===== src/rtl/cory_burst_repeat.sv =====
// cory_burst_repeat: captures one burst while passing it through, then replays it from a buffer for the remaining passes.
module cory_burst_repeat #(
  parameter int N  = 8,
  parameter int W  = 8,
  parameter int D  = 16,
  parameter int LW = 5
) (
  input  logic          clk,
  input  logic          reset_n,
  input  logic          i_cmd_v,
  input  logic [W-1:0]  i_cmd_cnt,
  input  logic [LW-1:0] i_cmd_len,
  output logic          o_cmd_r,
  input  logic          i_a_v,
  input  logic [N-1:0]  i_a_d,
  output logic          o_a_r,
  output logic          o_z_v,
  output logic [N-1:0]  o_z_d,
  output logic          o_z_last,
  output logic          o_z_blast,
  output logic [W-1:0]  o_z_cnt,
  output logic [LW-1:0] o_z_idx,
  input  logic          i_z_r,
  output logic          o_err
);
  typedef enum logic [2:0] {IDLE, PASS, REPLAY, DRAIN, ERR} state_t;
  localparam int AW = (D > 1) ? $clog2(D) : 1;
  localparam logic [LW-1:0] DMAX = LW'(D);
  state_t state_q;
  logic [W-1:0] cnt_q, pass_q;
  logic [LW-1:0] len_q, idx_q;
  logic [N-1:0] buf_q [D];
  logic hs, wrap, fin, done;
  always_comb begin
    hs   = state_q == PASS ? i_a_v & i_z_r : state_q == REPLAY ? i_z_r : (state_q == DRAIN) & i_a_v;
    wrap = idx_q == len_q - LW'(1);
    fin  = pass_q == cnt_q - W'(1);
    // a drain has no passes, so its only wrap is also its completion
    done = hs & wrap & (fin | (state_q == DRAIN));
  end
  always_ff @(posedge clk or negedge reset_n)
    if (!reset_n) begin
      state_q <= IDLE;
      cnt_q   <= '0;
      len_q   <= '0;
      pass_q  <= '0;
      idx_q   <= '0;
    end else begin
      case (state_q)
        IDLE: if (i_cmd_v) begin
          cnt_q   <= i_cmd_cnt;
          len_q   <= i_cmd_len;
          pass_q  <= '0;
          idx_q   <= '0;
          state_q <= (i_cmd_len == '0 || i_cmd_len > DMAX) ? ERR : (i_cmd_cnt == '0 ? DRAIN : PASS);
        end
        ERR: state_q <= IDLE;
        default: if (hs) begin
          idx_q <= wrap ? '0 : idx_q + LW'(1);
          if (wrap) begin
            pass_q  <= done ? '0 : pass_q + W'(1);
            state_q <= done ? IDLE : REPLAY;
          end
        end
      endcase
    end
  always_ff @(posedge clk)
    if (state_q == PASS && hs) buf_q[idx_q[AW-1:0]] <= i_a_d;
  assign o_z_v     = state_q == PASS ? i_a_v : state_q == REPLAY;
  assign o_z_d     = state_q == PASS ? i_a_d : state_q == REPLAY ? buf_q[idx_q[AW-1:0]] : '0;
  assign o_a_r     = state_q == PASS ? i_z_r : state_q == DRAIN;
  assign o_z_last  = o_z_v & wrap;
  assign o_z_blast = o_z_last & fin;
  assign o_cmd_r   = done | (state_q == ERR);
  assign o_err     = state_q == ERR;
  assign o_z_cnt   = pass_q;
  assign o_z_idx   = idx_q;
endmodule

===== config.mk =====
export PLATFORM = ihp-sg13g2
export DESIGN_NAME = cory_burst_repeat
export DESIGN_NICKNAME = d
export VERILOG_FILES = /design/src/rtl/cory_burst_repeat.sv
export SDC_FILE = /design/constraint.sdc
export NUM_CORES = 1
export LEC_CHECK = 0
export ABC_AREA = 1
export BUFFER_PORTS_ARGS = -buffer_cell sg13g2_buf_4
export CAP_MARGIN = 25
export CORE_MARGIN = 25
export CORE_UTILIZATION = 35
export CTS_CLUSTER_SIZE = 4
export DETAILED_ROUTE_END_ITERATION = 16
export MAX_ROUTING_LAYER = Metal4
export PLACE_DENSITY = 0.61
export SETUP_SLACK_MARGIN = 0.2
export SLEW_MARGIN = 10
export SYNTH_ARGS = -nofsm -noshare
export SYNTH_HDL_FRONTEND = slang
export SYNTH_SLANG_ARGS = --single-unit

===== constraint.sdc =====
create_clock -name clk -period 2.8 [get_ports clk]
set_input_delay 0.14 -clock clk [delete_from_list [all_inputs] [get_ports clk]]
set_output_delay 0.14 -clock clk [all_outputs]
set_load 0.01 [all_outputs]

# Word level (Yosys, flattened, before mapping)
# Memories as Yosys holds them, arrays and structs flattened.
# Index checks and enable logic that the tools add are counted.
classes:
  addsub: 4
  magnitude_cmp: 1
  n_eq_ne: 7
  mux: 24
  bitwise: 9
  reduce_logical: 13
op_table:
  columns: ["cell", "n"]
  rows:
  - ["8-bit two-way mux", 6]
  - ["8-bit case mux with 2 select lines", 1]
  - ["5-bit two-way mux", 3]
  - ["3-bit two-way mux", 4]
  - ["5-bit case mux with 2 select lines", 1]
  - ["8-bit by 1-bit adder with 8-bit output, second input constant", 1]
  - ["8-bit equality test", 1]
  - ["8-bit logical NOT", 1]
  - ["8-bit by 1-bit subtractor with 8-bit output, second input constant", 1]
  - ["1-bit bitwise AND", 6]
  - ["3-bit by 2-bit equality test with 1-bit output, second input constant", 2]
  - ["1-bit two-way mux", 6]
  - ["3-bit case mux with 2 select lines", 1]
  - ["3-bit AND reduction", 2]
  - ["3-bit nonzero test", 2]
  - ["5-bit by 1-bit adder with 5-bit output, second input constant", 1]
  - ["5-bit equality test", 1]
  - ["5-bit greater-than comparator, second input constant", 1]
  - ["5-bit logical NOT", 1]
  - ["5-bit by 1-bit subtractor with 5-bit output, second input constant", 1]
  - ["2-bit two-way mux", 2]
  - ["4-bit AND reduction", 1]
  - ["2-bit nonzero test", 2]
  - ["3-bit by 1-bit equality test with 1-bit output, second input constant", 1]
  - ["8 further kinds", 9]
totals:
  ff_bits: 29
  ramBits: 128
  in_bits: 26
  out_inout_bits: 27
  word_cells: 64
  mem_count: 1
mem_list:
  columns: ["name", "depth", "width", "rd", "rd_ports_with_merged_regs", "write_ports", "line_no", "text"]
  rows:
  - ["buf_q", 16, 8, 1, 0, 1, "32", "logic [N-1:0] buf_q [D];"]

# Logic depth before layout (Yosys ltp)
# Gate-level depths: netlist of run 1.
depth:
  ltp_word: 10
  ltp_mapped: 15

# Worst setup path after synthesis of run 1
# OpenSTA, ideal clock, no wires.
synth_timing:
  path_kind: "register to register"
  start: "register state_q[0]"
  end: "register pass_q[1] (netlist: o_z_cnt[1])"
  setup_time_ps: 117
  arrival_ps: 1194
  setup_slack_ps: 1489
  path_stages_with_launch: 16
  period_less_slack_ps: 1311
  path_cell_list: "dfrbpq_1 > nor2b_2 > nand2_2 > nor2_2 > nor2_2 > inv_4 > nand2_2 > o21ai_1 > nor2_2 > inv_4 > o21ai_1 > buf_4 > inv_8 > buf_16 > nand3_1 > nand2_1"
synth_between:
  elab_chain_len: 10
synth_lines:
  columns: ["element", "line_no", "text"]
  rows:
  - ["start: declaration", "29", "state_t state_q;"]
  - ["start signal: assignment", "55", "state_q <= (i_cmd_len == '0 || i_cmd_len > DMAX) ? ERR : (i_cmd_cnt == '0 ? DRAIN : PASS);"]
  - ["start signal: assignment", "62", "state_q <= done ? IDLE : REPLAY;"]
  - ["3-bit by 2-bit equality test with 1-bit output", "35, 39", null]
  - ["1-bit bitwise AND", "35", "hs = state_q == PASS ? i_a_v & i_z_r : state_q == REPLAY ? i_z_r : (state_q == DRAIN) & i_a_v;"]
  - ["1-bit two-way mux (2 in series)", "35", null]
  - ["1-bit bitwise AND (2 in series)", "39", "done = hs & wrap & (fin | (state_q == DRAIN));"]
  - ["8-bit two-way mux", "61", "pass_q <= done ? '0 : pass_q + W'(1);"]
  - ["8-bit two-way mux", "60", "if (wrap) begin"]
  - ["8-bit two-way mux", "58", "default: if (hs) begin"]
  - ["8-bit case mux with 2 select lines", "49", "case (state_q)"]
  - ["end signal: assignment", "61", null]
  - ["end: declaration", "30", "logic [W-1:0] cnt_q, pass_q;"]
# Parallel ways exist; a longest one is shown, timed or not. The select of a mux whose other input is x is not followed.
# A chain may end at the register's enable or synchronous reset.

# Worst setup path after layout of run 1
layout_timing:
  start: "register idx_q[1] (netlist: o_z_idx[1])"
  end: "output port o_z_d[1]"
layout_between:
  elab_chain_len: 3
layout_lines:
  columns: ["element", "line_no", "text"]
  rows:
  - ["start: declaration", "31", "logic [LW-1:0] len_q, idx_q;"]
  - ["start signal: assignment", "59", "idx_q <= wrap ? '0 : idx_q + LW'(1);"]
  - ["memory read 16 x 8 bit", null, null]
  - ["8-bit two-way mux (2 in series)", "70", "assign o_z_d = state_q == PASS ? i_a_d : state_q == REPLAY ? buf_q[idx_q[AW-1:0]] : '0;"]
  - ["end: declaration", "18", "output logic [N-1:0] o_z_d,"]
# No other way between the ends.

==> results of run 1 <==
final timing paths:
path	startpoint	depth (start not counted)	slack (ps)	endpoint
hold reg to reg	buf_q[1][3]	2	290	buf_q[1][3]
setup / recovery	o_z_idx[1]	11	550	o_z_d[1]
min in group asynchronous	reset_n	2	350	cnt_q[0]
max in group asynchronous	reset_n	4	1960	len_q[2]
setup reg to reg	state_q[0]	12	1090	o_z_cnt[6]
hold / removal	i_a_d[0]	3	30	buf_q[12][0]
report_power, final:
group          total, mW  switching [mW]  internal (mW)
clock               2.45           0.752           1.70
combinational       1.23           0.788          0.444
sequential          3.51           0.139           3.37
through the flow:
stage	instances	instance area (um2)	util
2_1_floorplan	973	14600	-
3_3_place_gp	1058	15500	0.408
3_5_place_dp	1058	15500	0.408
4_1_cts	1126	17300	0.455
5_1_grt	1126	17300	0.455
6_report	1126	17300	0.455
sequential cells by signal, indices dropped and copies added (netlist names):
name	count
len_q	5
cnt_q	8
buf_q	128
o_z_idx	5
o_z_cnt	8
state_q	3
what timing repair did:
| item | in CTS | in global routing |
|---|---|---|
| setup buffers | 0 | 0 |
| hold buffers | 16 | 0 |
| hold endpoints to repair | 20 | 0 |
cells in the mapped netlist (6+ instances only):
master           instances
sg13g2_xnor2_1          11
sg13g2_nor2_1           27
sg13g2_a21oi_1          47
sg13g2_a22oi_1          64
sg13g2_nand2_2          19
sg13g2_nand2_1         202
sg13g2_nand3_1          15
sg13g2_dfrbpq_1        157
sg13g2_nor3_1            6
sg13g2_buf_2            18
sg13g2_buf_1            27
sg13g2_inv_1            47
sg13g2_o21ai_1         164
sg13g2_nor2_2            6
sg13g2_or3_1             8
layout make-up:
cell class	count	area, um2
clock buffers	49	1500
clock inverters	3	16.3
fillers	2302	20700
inverters	50	296
multi-input cells	590	5270
flip-flops and latches	157	7690
tie cells	128	929
repair buffers	149	1600
critical path: cells and delay by family (launching register included):
kind	cells	cell delay [ps]
AO/OA/AOI/OAI	4	320
buffers and inverters	5	890
flip-flops	1	250
AND/OR/NAND/NOR	2	270
cell usage in the layout, fill, tap and decap left out, types with 4 or more instances in the layout:
cell / instances
sg13g2_buf_1: 81
sg13g2_buf_8: 33
sg13g2_nor2_1: 27
sg13g2_nor3_1: 6
sg13g2_nand2_2: 19
sg13g2_dlygate4sd3_1: 16
sg13g2_nor2_2: 6
sg13g2_dfrbpq_1: 157
sg13g2_inv_1: 50
sg13g2_nor2b_2: 4
sg13g2_buf_4: 52
sg13g2_buf_16: 16
sg13g2_nand2_1: 202
sg13g2_o21ai_1: 164
sg13g2_xnor2_1: 11
sg13g2_tiehi: 128
sg13g2_nand3_1: 15
sg13g2_a22oi_1: 64
sg13g2_a21oi_1: 47
sg13g2_or3_1: 8
layer usage:
metal / vias up / global-route usage / routed length [um]
Metal4: 0 / 0.00140 / 763
Metal2: 2951 / 0.151 / 15100
Metal1: 3448 / - / -
Metal5: - / - / 0
Metal3: 100 / 0.102 / 12600
cell families after synthesis:
logic type	synth area share
AND/OR/NAND/NOR	0.176
AO/OA/AOI/OAI	0.192
flip-flops	0.562
other	0.000530
XOR/XNOR	0.0138
buffers and inverters	0.0533
multiplexers	0.00265
==> out/qor.log, run 1 <==
[critical_path] maximum fanout count along the critical path 7
[critical_path] worst path cell trace nand2_1, inv_1, buf_1, buf_1, buf_1, a22oi_1, a21oi_1, or3_1, o21ai_1, o21ai_1, buf_4
[synth] flops & latches, synth 157
[sta] actual transition at the worst max-transition pin 399 ps
[clock_tree] clk sinks 157
[status] result of the run finished, violations left
[sta] fin crit period 2250 ps
[critical_path] critical path's most frequent cell sg13g2_buf_1
[critical_path] Crit. End Element output port
[placed_design] weighted congestion at the end of routability-driven global placement 0.635
[routing] routed wirelength normalized by instance count 25.3 um
[sta] max-slew violation count 0
[routing] DRC Markers 0
[sta] final worst clock skew 3.14 ps
[floorplan] Core Rows 51
[power] leakage power 1390 nW
[critical_path] Slowest Stage Delay on Critical Path 250 ps
[sta] worst hold slack 26.2 ps
[floorplan] die outline area 0.0614 mm2
[placed_design] number of input and output port buffers inserted 52
[critical_path] worst-path cell with the longest stage delay sg13g2_dfrbpq_1
[sta] unrepaired setup endpoints after global routing no
[synth] cell count after synthesis 846
[finish] layout overhead on the synthesized area 26.4%
[clock_tree] number of buffers created by CTS 49
[routing] remaining antenna violation count after routing 0
[grt] first-pass GRT wire length 44.6 mm
[grt] number of antenna violations at the first check in global routing 0
[grt] largest net degree at the start of global routing 17
[critical_path] data arrival time at the worst-slack endpoint 2110 ps
[synth] top flip-flop cell by instance count after synthesis sg13g2_dfrbpq_1
[sta] Period Utilization, post-route 0.802
[synth] sequential share of the synthesized area 0.562
[synth] leading post-synthesis cells by cell area sg13g2_dfrbpq_1 56%, sg13g2_o21ai_1 11%, sg13g2_nand2_1 11%
[clock_tree] Clock Root Buffer sg13g2_buf_8
[grt] Global Route Usage Sum 0.0862
[clock_tree] CTS H-Tree Depth 5
[routing] overall via count from detail_route 6,499
[sta] pins over their fanout limit 1
[floorplan] tap cells 0
[synth] leading area contributor after synthesis sg13g2_dfrbpq_1
[routing] Vias per Instance 5.77
[finish] fraction of final layout cells sized beyond drive strength 1 0.119
[floorplan] die width 248 um
[worst_hold_path] worst min path class input port to flip-flop
[floorplan] num ports 53
[critical_path] category of the critical setup timing path flip-flop to output port
[power] Power Density 416 mW/mm2
[placed_design] half-perimeter wire length after placement 21.8 mm
[synth] netlist area before placement 0.0137 mm2
[sta] setup TNS 0 ps
[synth] Avg Inst Size Synth 16.2 um2
[clock_tree] maximum count of clock buffers along a single path 3
[floorplan] Die H 248 um
[status] violated checks max-fanout violations
[grt] number of global-route vias before repair 6,733
[power] post-route total power 7.19 mW
[synth] fraction of synthesized cell area taken by the top area cell type 0.562
[sta] slack of the critical path 554 ps
[routing] routed wire length 28.5 mm
[sta] max-slew headroom at the worst pin 0.841
[floorplan] Starting Density 0.360
[grt] gr ovfl total 0
[synth] number of distinct library cell variants in the gate-level netlist after synthesis 31
[sta] Fmax achieved 445 MHz
[placed_design] Placement Setup Slack 964 ps
[routing] Iteration-0 DRC Markers 361
[clock_tree] insertion delay to the later sink of the worst-skew pair 370 ps
[critical_path] data required time at the worst endpoint 2660 ps
[finish] number of antenna cells inserted 0
[clock_tree] Resize count post-CTS 0
[clock_tree] CTS tree done
[sta] final hold vios 0
[critical_path] sort of element at the start of the critical path flip-flop
[clock_tree] Clock transition at path regs 30 ps
[flow_run] number of max-capacitance violations reported 0
[sta] Final setup violation count 0
[routing] Pre-Repair DR Iteration Count 5
[synth] YS warnings 1
[finish] fin nets 1,151
[power] maximum vdd drop 13.0 mV
[floorplan] placeable core area 0.0380 mm2
No activity file was read; power rests on OpenSTA's default activity.
==> run 2, diff against run 1 <==
Clock period 2.8 ns to 2.3 ns, I/O delays scaled along.
==> out/qor.log, run 2 (synthesis results as in run 1) <==
[status] result of the run finished, violations left
[status] violated checks max-fanout violations
[clock_tree] number of buffers created by CTS 49 [unchanged]
[floorplan] placeable core area 0.0380 mm2 [unchanged]
[clock_tree] clk sinks 157 [unchanged]
[placed_design] Placement Setup Slack 584 ps [-380 ps]
[placed_design] number of input and output port buffers inserted 52 [unchanged]
[sta] fin crit period 1910 ps
[routing] routed wirelength normalized by instance count 25.8 um [+1.6%]
[routing] Vias per Instance 5.79 [+0.33%]
[finish] most frequent cells in the layout 201 x sg13g2_nand2_1, 164 x sg13g2_o21ai_1, 156 x sg13g2_dfrbpq_1, 128 x sg13g2_tiehi, 84 x sg13g2_buf_1
[sta] final worst clock skew 8.39 ps [+5.25 ps]
[routing] DRC Markers 0 [unchanged]
[power] switching component of the power 2.06 mW [+22%]
[floorplan] Starting Density 0.360 [unchanged]
[grt] gr ovfl total 0 [unchanged]
[critical_path] data arrival time at the worst-slack endpoint 1790 ps [-320 ps]
[critical_path] category of the critical setup timing path flip-flop to output port
[finish] fraction of final layout cells sized beyond drive strength 1 0.130 [+0.0107]
[sta] Period Utilization, post-route 0.830
[power] Switching Fraction 0.233 [about the same]
[grt] largest net degree at the start of global routing 17 [unchanged]
[power] post-route total power 8.81 mW [+22%]
[power] clock network fraction of design power 0.339 [about the same]
[routing] overall via count from detail_route 6,561 [+0.95%]
[finish] leading cell type in the layout, fill and taps excluded sg13g2_nand2_1
[grt] first-pass GRT wire length 45.3 mm [+1.4%]
[critical_path] Crit. End Element output port
[clock_tree] Clock Root Buffer sg13g2_buf_8
[floorplan] tap cells 0 [unchanged]
[clock_tree] CTS H-Tree Depth 5 [unchanged]
[grt] number of antenna violations at the first check in global routing 0 [unchanged]
[placed_design] weighted congestion at the end of routability-driven global placement 0.634 [-0.14%]
[flow_run] number of max-capacitance violations reported 0 [unchanged]
[sta] actual transition at the worst max-transition pin 606 ps [+206 ps]
[grt] number of global-route vias before repair 6,794 [+0.91%]
[critical_path] data required time at the worst endpoint 2180 ps [-480 ps]
[finish] number of antenna cells inserted 0 [unchanged]
[floorplan] num ports 53 [unchanged]
[power] leakage power 1380 nW [-0.37%]
[power] Internal Power 6.75 mW [+22%]
[power] proportion of power drawn by flip-flops and latches 0.486 [-0.002]
[critical_path] maximum fanout count along the critical path 7 [unchanged]
[sta] unrepaired setup endpoints after global routing yes
[finish] layout overhead on the synthesized area 26.8%
[sta] slack of the critical path 391 ps [-162 ps]
[sta] Final setup violation count 0 [unchanged]
[clock_tree] CTS tree done
[power] maximum vdd drop 10.2 mV [-22%]
[grt] Global Route Usage Sum 0.0874 [+0.00129]
[routing] routed wire length 29.2 mm [+2.3%]
[floorplan] die outline area 0.0614 mm2 [unchanged]
[routing] Pre-Repair DR Iteration Count 5 [unchanged]
[sta] Fmax achieved 524 MHz
[power] Power Density 507 mW/mm2 [+22%]
[sta] setup TNS 0 ps [unchanged]
[critical_path] sort of element at the start of the critical path flip-flop
[sta] max-slew violation count 0 [unchanged]
[sta] pins over their fanout limit 1 [unchanged]
[finish] Largest register FFs 128 [unchanged]
[worst_hold_path] worst min path class input port to flip-flop
[floorplan] die width 248 um [unchanged]
[floorplan] Die H 248 um [unchanged]
[finish] post-route core utilization 0.457 [+0.00167]
[clock_tree] maximum count of clock buffers along a single path 3 [unchanged]
[finish] fin nets 1,158 [+0.61%]
[power] combinational share of power 0.174 [+0.003]
[placed_design] half-perimeter wire length after placement 22.3 mm [+2.2%]
[routing] Iteration-0 DRC Markers 257 [-29%]
[sta] max-slew headroom at the worst pin 0.758 [-0.0823]
[sta] final hold vios 0 [unchanged]
[floorplan] Core Rows 51 [unchanged]
[sta] worst hold slack 70.4 ps [+44.1 ps]
[clock_tree] insertion delay to the later sink of the worst-skew pair 370 ps [about the same]
[routing] remaining antenna violation count after routing 0 [unchanged]
[clock_tree] Clock transition at path regs 30 ps [about the same]
[run 2: cell types whose count changed in the layout (fill, tap and decap cells not counted)]
cell	before	now
sg13g2_buf_1	81	84
sg13g2_nor2b_1	2	1
sg13g2_buf_2	0	6
sg13g2_dfrbpq_1	157	156
sg13g2_nand2_1	202	201
sg13g2_inv_2	0	2
sg13g2_nand2_2	19	20
sg13g2_nor2_2	6	8
sg13g2_nor2b_2	4	5
sg13g2_nor2_1	27	25
sg13g2_dlygate4sd3_1	16	14
sg13g2_inv_1	50	48
sg13g2_dfrbpq_2	0	1
[run 2: power by group through the flow]
stage	registers [mW]	clock network (mW)	logic, mW
6_report	4.28	2.99	1.54
5_1_grt	4.31	3.15	1.72
4_1_cts	4.28	3.02	1.51
3_5_place_dp	4.31	0	1.48
3_3_place_gp	4.31	0	1.47
2_1_floorplan	4.25	0	1.01
[run 2: layer usage]
metal / up-vias / track usage / routed length (um)
Metal1: 3460 / - / -
Metal4: 0 / 0 / 821
Metal2: 2978 / 0.150 / 15000
Metal5: - / - / 0
Metal3: 123 / 0.107 / 13300
[run 2: worst paths after layout]
check	start	endpoint	slack (ps)	depth (start not counted)
max	o_z_idx[1]	o_z_d[4]	390	9
min	i_a_d[2]	buf_q[7][2]	70	3
max reg2reg	len_q[1]	o_z_cnt[3]	610	10
min reg2reg	buf_q[3][3]	buf_q[3][3]	290	2
max in group asynchronous	reset_n	o_z_idx[4]	1440	4
min in group asynchronous	reset_n	cnt_q[0]	300	2
[run 2: timing repair]
action,CTS,global route
hold buffers,14,0
setup buffers,0,7
endpoints found under the hold margin,15,0
pin swaps,0,2
endpoints found under the setup margin,3,8
resized for setup,3,8
[run 2: critical path, stage by stage (launching register included)]
cell and delay (ps):
sg13g2_dfrbpq_1 270, sg13g2_nor2b_2 190, sg13g2_buf_1 170, sg13g2_buf_2 170, sg13g2_a22oi_1 110, sg13g2_a21oi_1 110
sg13g2_or3_1 120, sg13g2_o21ai_1 60, sg13g2_o21ai_1 80, sg13g2_buf_4 150
[run 2: final cells by class]
class / instances / area, um2
Timing Repair Buffer: 156 / 1650
Multi-Input combinational cell: 590 / 5280
Tie cell: 128 / 929
Inverter: 50 / 299
Clock buffer: 49 / 1500
Clock inverter: 3 / 16.3
Sequential cell: 157 / 7690
Fill cell: 2288 / 20700
[run 2: per-stage QoR]
| step | std cells | area, um2 |
|---|---|---|
| floorplan | 973 | 14600 |
| global placement | 1060 | 15500 |
| detailed placement | 1060 | 15500 |
| CTS | 1126 | 17300 |
| global route | 1133 | 17400 |
| finish | 1133 | 17400 |
==> run 3, diff against run 2 <==
Clock period 2.3 ns to 1.98 ns, I/O delays scaled along.
==> out/qor.log, run 3 (synthesis results as in run 1) <==
[routing] overall via count from detail_route 6,574 [+0.20%]
[finish] fraction of final layout cells sized beyond drive strength 1 0.172 [+0.0427]
[finish] register area 0.00770 mm2 [about the same]
[status] violated checks max-fanout violations
[placed_design] half-perimeter wire length after placement 22.4 mm [+0.54%]
[finish] number of antenna cells inserted 0 [unchanged]
[worst_hold_path] worst min path class input port to flip-flop
[floorplan] num ports 53 [unchanged]
[clock_tree] number of buffers created by CTS 49 [unchanged]
[clock_tree] clk sinks 157 [unchanged]
[critical_path] category of the critical setup timing path flip-flop to output port
[clock_tree] CTS H-Tree Depth 5 [unchanged]
[critical_path] Slowest Stage Delay on Critical Path 180 ps [-90 ps]
[sta] Final setup violation count 0 [unchanged]
[finish] layout overhead on the synthesized area 30.3%
[critical_path] critical path's most frequent cell sg13g2_nand2_2
[routing] total length of routed Metal4 wires 694 um [-15%]
[routing] sum of routed wire segments on Metal2 15.7 mm [+4.5%]
[sta] final hold vios 0 [unchanged]
[sta] setup TNS 0 ps [unchanged]
[routing] amount of wire on Metal3 after detailed routing 13.2 mm [-0.98%]
[grt] number of global-route vias before repair 6,723 [-1.0%]
[clock_tree] Clock transition at path regs 20 ps [about the same]
[floorplan] Core Rows 51 [unchanged]
[floorplan] die outline area 0.0614 mm2 [unchanged]
[placed_design] weighted congestion at the end of routability-driven global placement 0.637 [+0.52%]
[power] Power Density 593 mW/mm2 [+17%]
[flow_run] number of max-capacitance violations reported 0 [unchanged]
[floorplan] tap cells 0 [unchanged]
[sta] worst hold slack 47.6 ps [-22.7 ps]
[sta] max-slew headroom at the worst pin 0.858 [+0.0998]
[routing] routed wirelength normalized by instance count 25.7 um [-0.39%]
[critical_path] Bufs and invs on worst path 2 [-1]
[critical_path] maximum fanout count along the critical path 4 [-3]
[critical_path] Crit. End Element output port
[power] maximum vdd drop 9.74 mV [-4.1%]
[clock_tree] insertion delay to the later sink of the worst-skew pair 370 ps [about the same]
[routing] Pre-Repair DR Iteration Count 4 [-1]
[critical_path] sort of element at the start of the critical path flip-flop
[floorplan] Die H 248 um [unchanged]
[sta] Period Utilization, post-route 0.864
[placed_design] number of input and output port buffers inserted 52 [unchanged]
[grt] gr ovfl total 0 [unchanged]
[critical_path] worst-path cell with the longest stage delay sg13g2_dfrbpq_2
[routing] remaining antenna violation count after routing 0 [unchanged]
[clock_tree] Clock Root Buffer sg13g2_buf_8
[critical_path] data arrival time at the worst-slack endpoint 1610 ps [-180 ps]
[floorplan] placeable core area 0.0380 mm2 [unchanged]
[critical_path] crit-path leading delay family simple AND/OR/NAND/NOR gates
[critical_path] register-to-register path setup slack 400 ps [-210 ps]
[routing] routed wire length 29.6 mm [+1.5%]
[clock_tree] maximum count of clock buffers along a single path 3 [unchanged]
[power] leakage power 1370 nW [-1.1%]
[finish] leading cell type in the layout, fill and taps excluded sg13g2_nand2_1
[routing] DRC Markers 0 [unchanged]
[routing] Vias per Instance 5.70 [-1.6%]
[grt] number of antenna violations at the first check in global routing 0 [unchanged]
[finish] Largest register FFs 128 [unchanged]
[sta] Fmax achieved 585 MHz
[finish] Multi-input gate area 0.00541 mm2 [+2.4%]
[sta] pins over their fanout limit 1 [unchanged]
[sta] unrepaired setup endpoints after global routing yes
[finish] Finished Cell Area 0.0178 mm2 [+2.8%]
[finish] most frequent cells in the layout 194 x sg13g2_nand2_1, 164 x sg13g2_o21ai_1, 152 x sg13g2_dfrbpq_1, 128 x sg13g2_tiehi, 86 x sg13g2_buf_1
[clock_tree] CTS tree done
[floorplan] die width 248 um [unchanged]
[sta] max-slew violation count 0 [unchanged]
[sta] actual transition at the worst max-transition pin 355 ps [-250 ps]
[grt] largest net degree at the start of global routing 17 [unchanged]
[grt] first-pass GRT wire length 45.2 mm [about the same]
[critical_path] worst path cell trace nor2_2, nand3_1, nor2_2, nand3b_1, nand2_1, nor2_1, nor2_1, nand2_2, nand2_2, nand2_2, buf_8, nand2b_1, buf_4
[placed_design] standard cell area after detailed placement 0.0156 mm2 [+0.37%]
[status] result of the run finished, violations left
[critical_path] data required time at the worst endpoint 1880 ps [-300 ps]
[sta] final worst clock skew 4.74 ps [-3.66 ps]
[routing] Iteration-0 DRC Markers 295 [+15%]
[grt] Global Route Usage Sum 0.0878 [+0.000344]
[finish] fin nets 1,179 [+1.8%]
[finish] number of fill cells 2,250 [-1.7%]
[floorplan] Starting Density 0.360 [unchanged]
[sta] fin crit period 1710 ps
-- run 3: cell count changes in the layout (fill, tap and decap cells not counted), sizes merged --
cell / previous run / this run
dlygate4sd3: 14 / 17
buf: 191 / 209
-- run 3: repair_timing --
item / 4_1_cts / 5_1_grt
endpoints found under the hold margin: 21 / 0
resized for setup: 37 / 39
setup endpoints to repair: 9 / 18
hold buffers: 17 / 0
pin swaps: 7 / 15
setup buffers: 9 / 9
-- run 3: final timing paths --
path / cells past startpoint / endpoint / start
setup / recovery: 13 / o_cmd_r / cnt_q[0]
hold / removal: 5 / len_q[4] / i_cmd_v
setup reg to reg: 12 / o_z_cnt[7] / state_q[0]
hold reg to reg: 2 / buf_q[3][2] / buf_q[3][2]
max in group asynchronous: 4 / len_q[4] / reset_n
min in group asynchronous: 2 / o_z_cnt[1] / reset_n
-- run 3: layer usage --
layer   track usage  share of wire  up-vias
Metal1            -              -     3504
Metal2        0.151           0.53     2956
Metal3        0.106           0.45      114
Metal4      0.00231          0.023        0
Metal5            -              0        -
-- run 3: cell type report --
| class | count | area share |
|---|---|---|
| Timing Repair Buffer | 177 | 0.111 |
| Clock inverter | 3 | 0.000915 |
| Sequential cell | 157 | 0.431 |
| Multi-Input combinational cell | 590 | 0.303 |
| Inverter | 50 | 0.0176 |
| Tie cell | 128 | 0.0520 |
| Clock buffer | 49 | 0.0843 |
-- run 3: metrics by stage --
step	std cells	setup WS [ps]	total power [mW]	utilization
after floorplan	973	669	6.11	-
after global placement	1067	184	6.79	0.410
after detailed placement	1067	189	6.81	0.410
after CTS	1145	200	10.5	0.463
after global routing	1154	122	11.0	0.469
final	1154	269	10.6	0.469
-- run 3: power breakdown --
group	internal, mW	total (mW)	switching (mW)
sequential	4.78	4.98	0.198
clock	2.40	3.47	1.07
combinational	0.864	2.14	1.28
-- run 3: worst reg2reg max path, stage delays in order, from the launching register on --
cell	delay, ps
sg13g2_dfrbpq_1	200
sg13g2_nor2_1	70
sg13g2_inv_1	70
sg13g2_nor2_1	170
sg13g2_inv_1	110
sg13g2_nor2_2	130
sg13g2_nor2_2	90
sg13g2_inv_4	40
sg13g2_o21ai_1	170
sg13g2_inv_8	50
sg13g2_buf_1	170
sg13g2_nand3_1	130
sg13g2_nand2_1	50
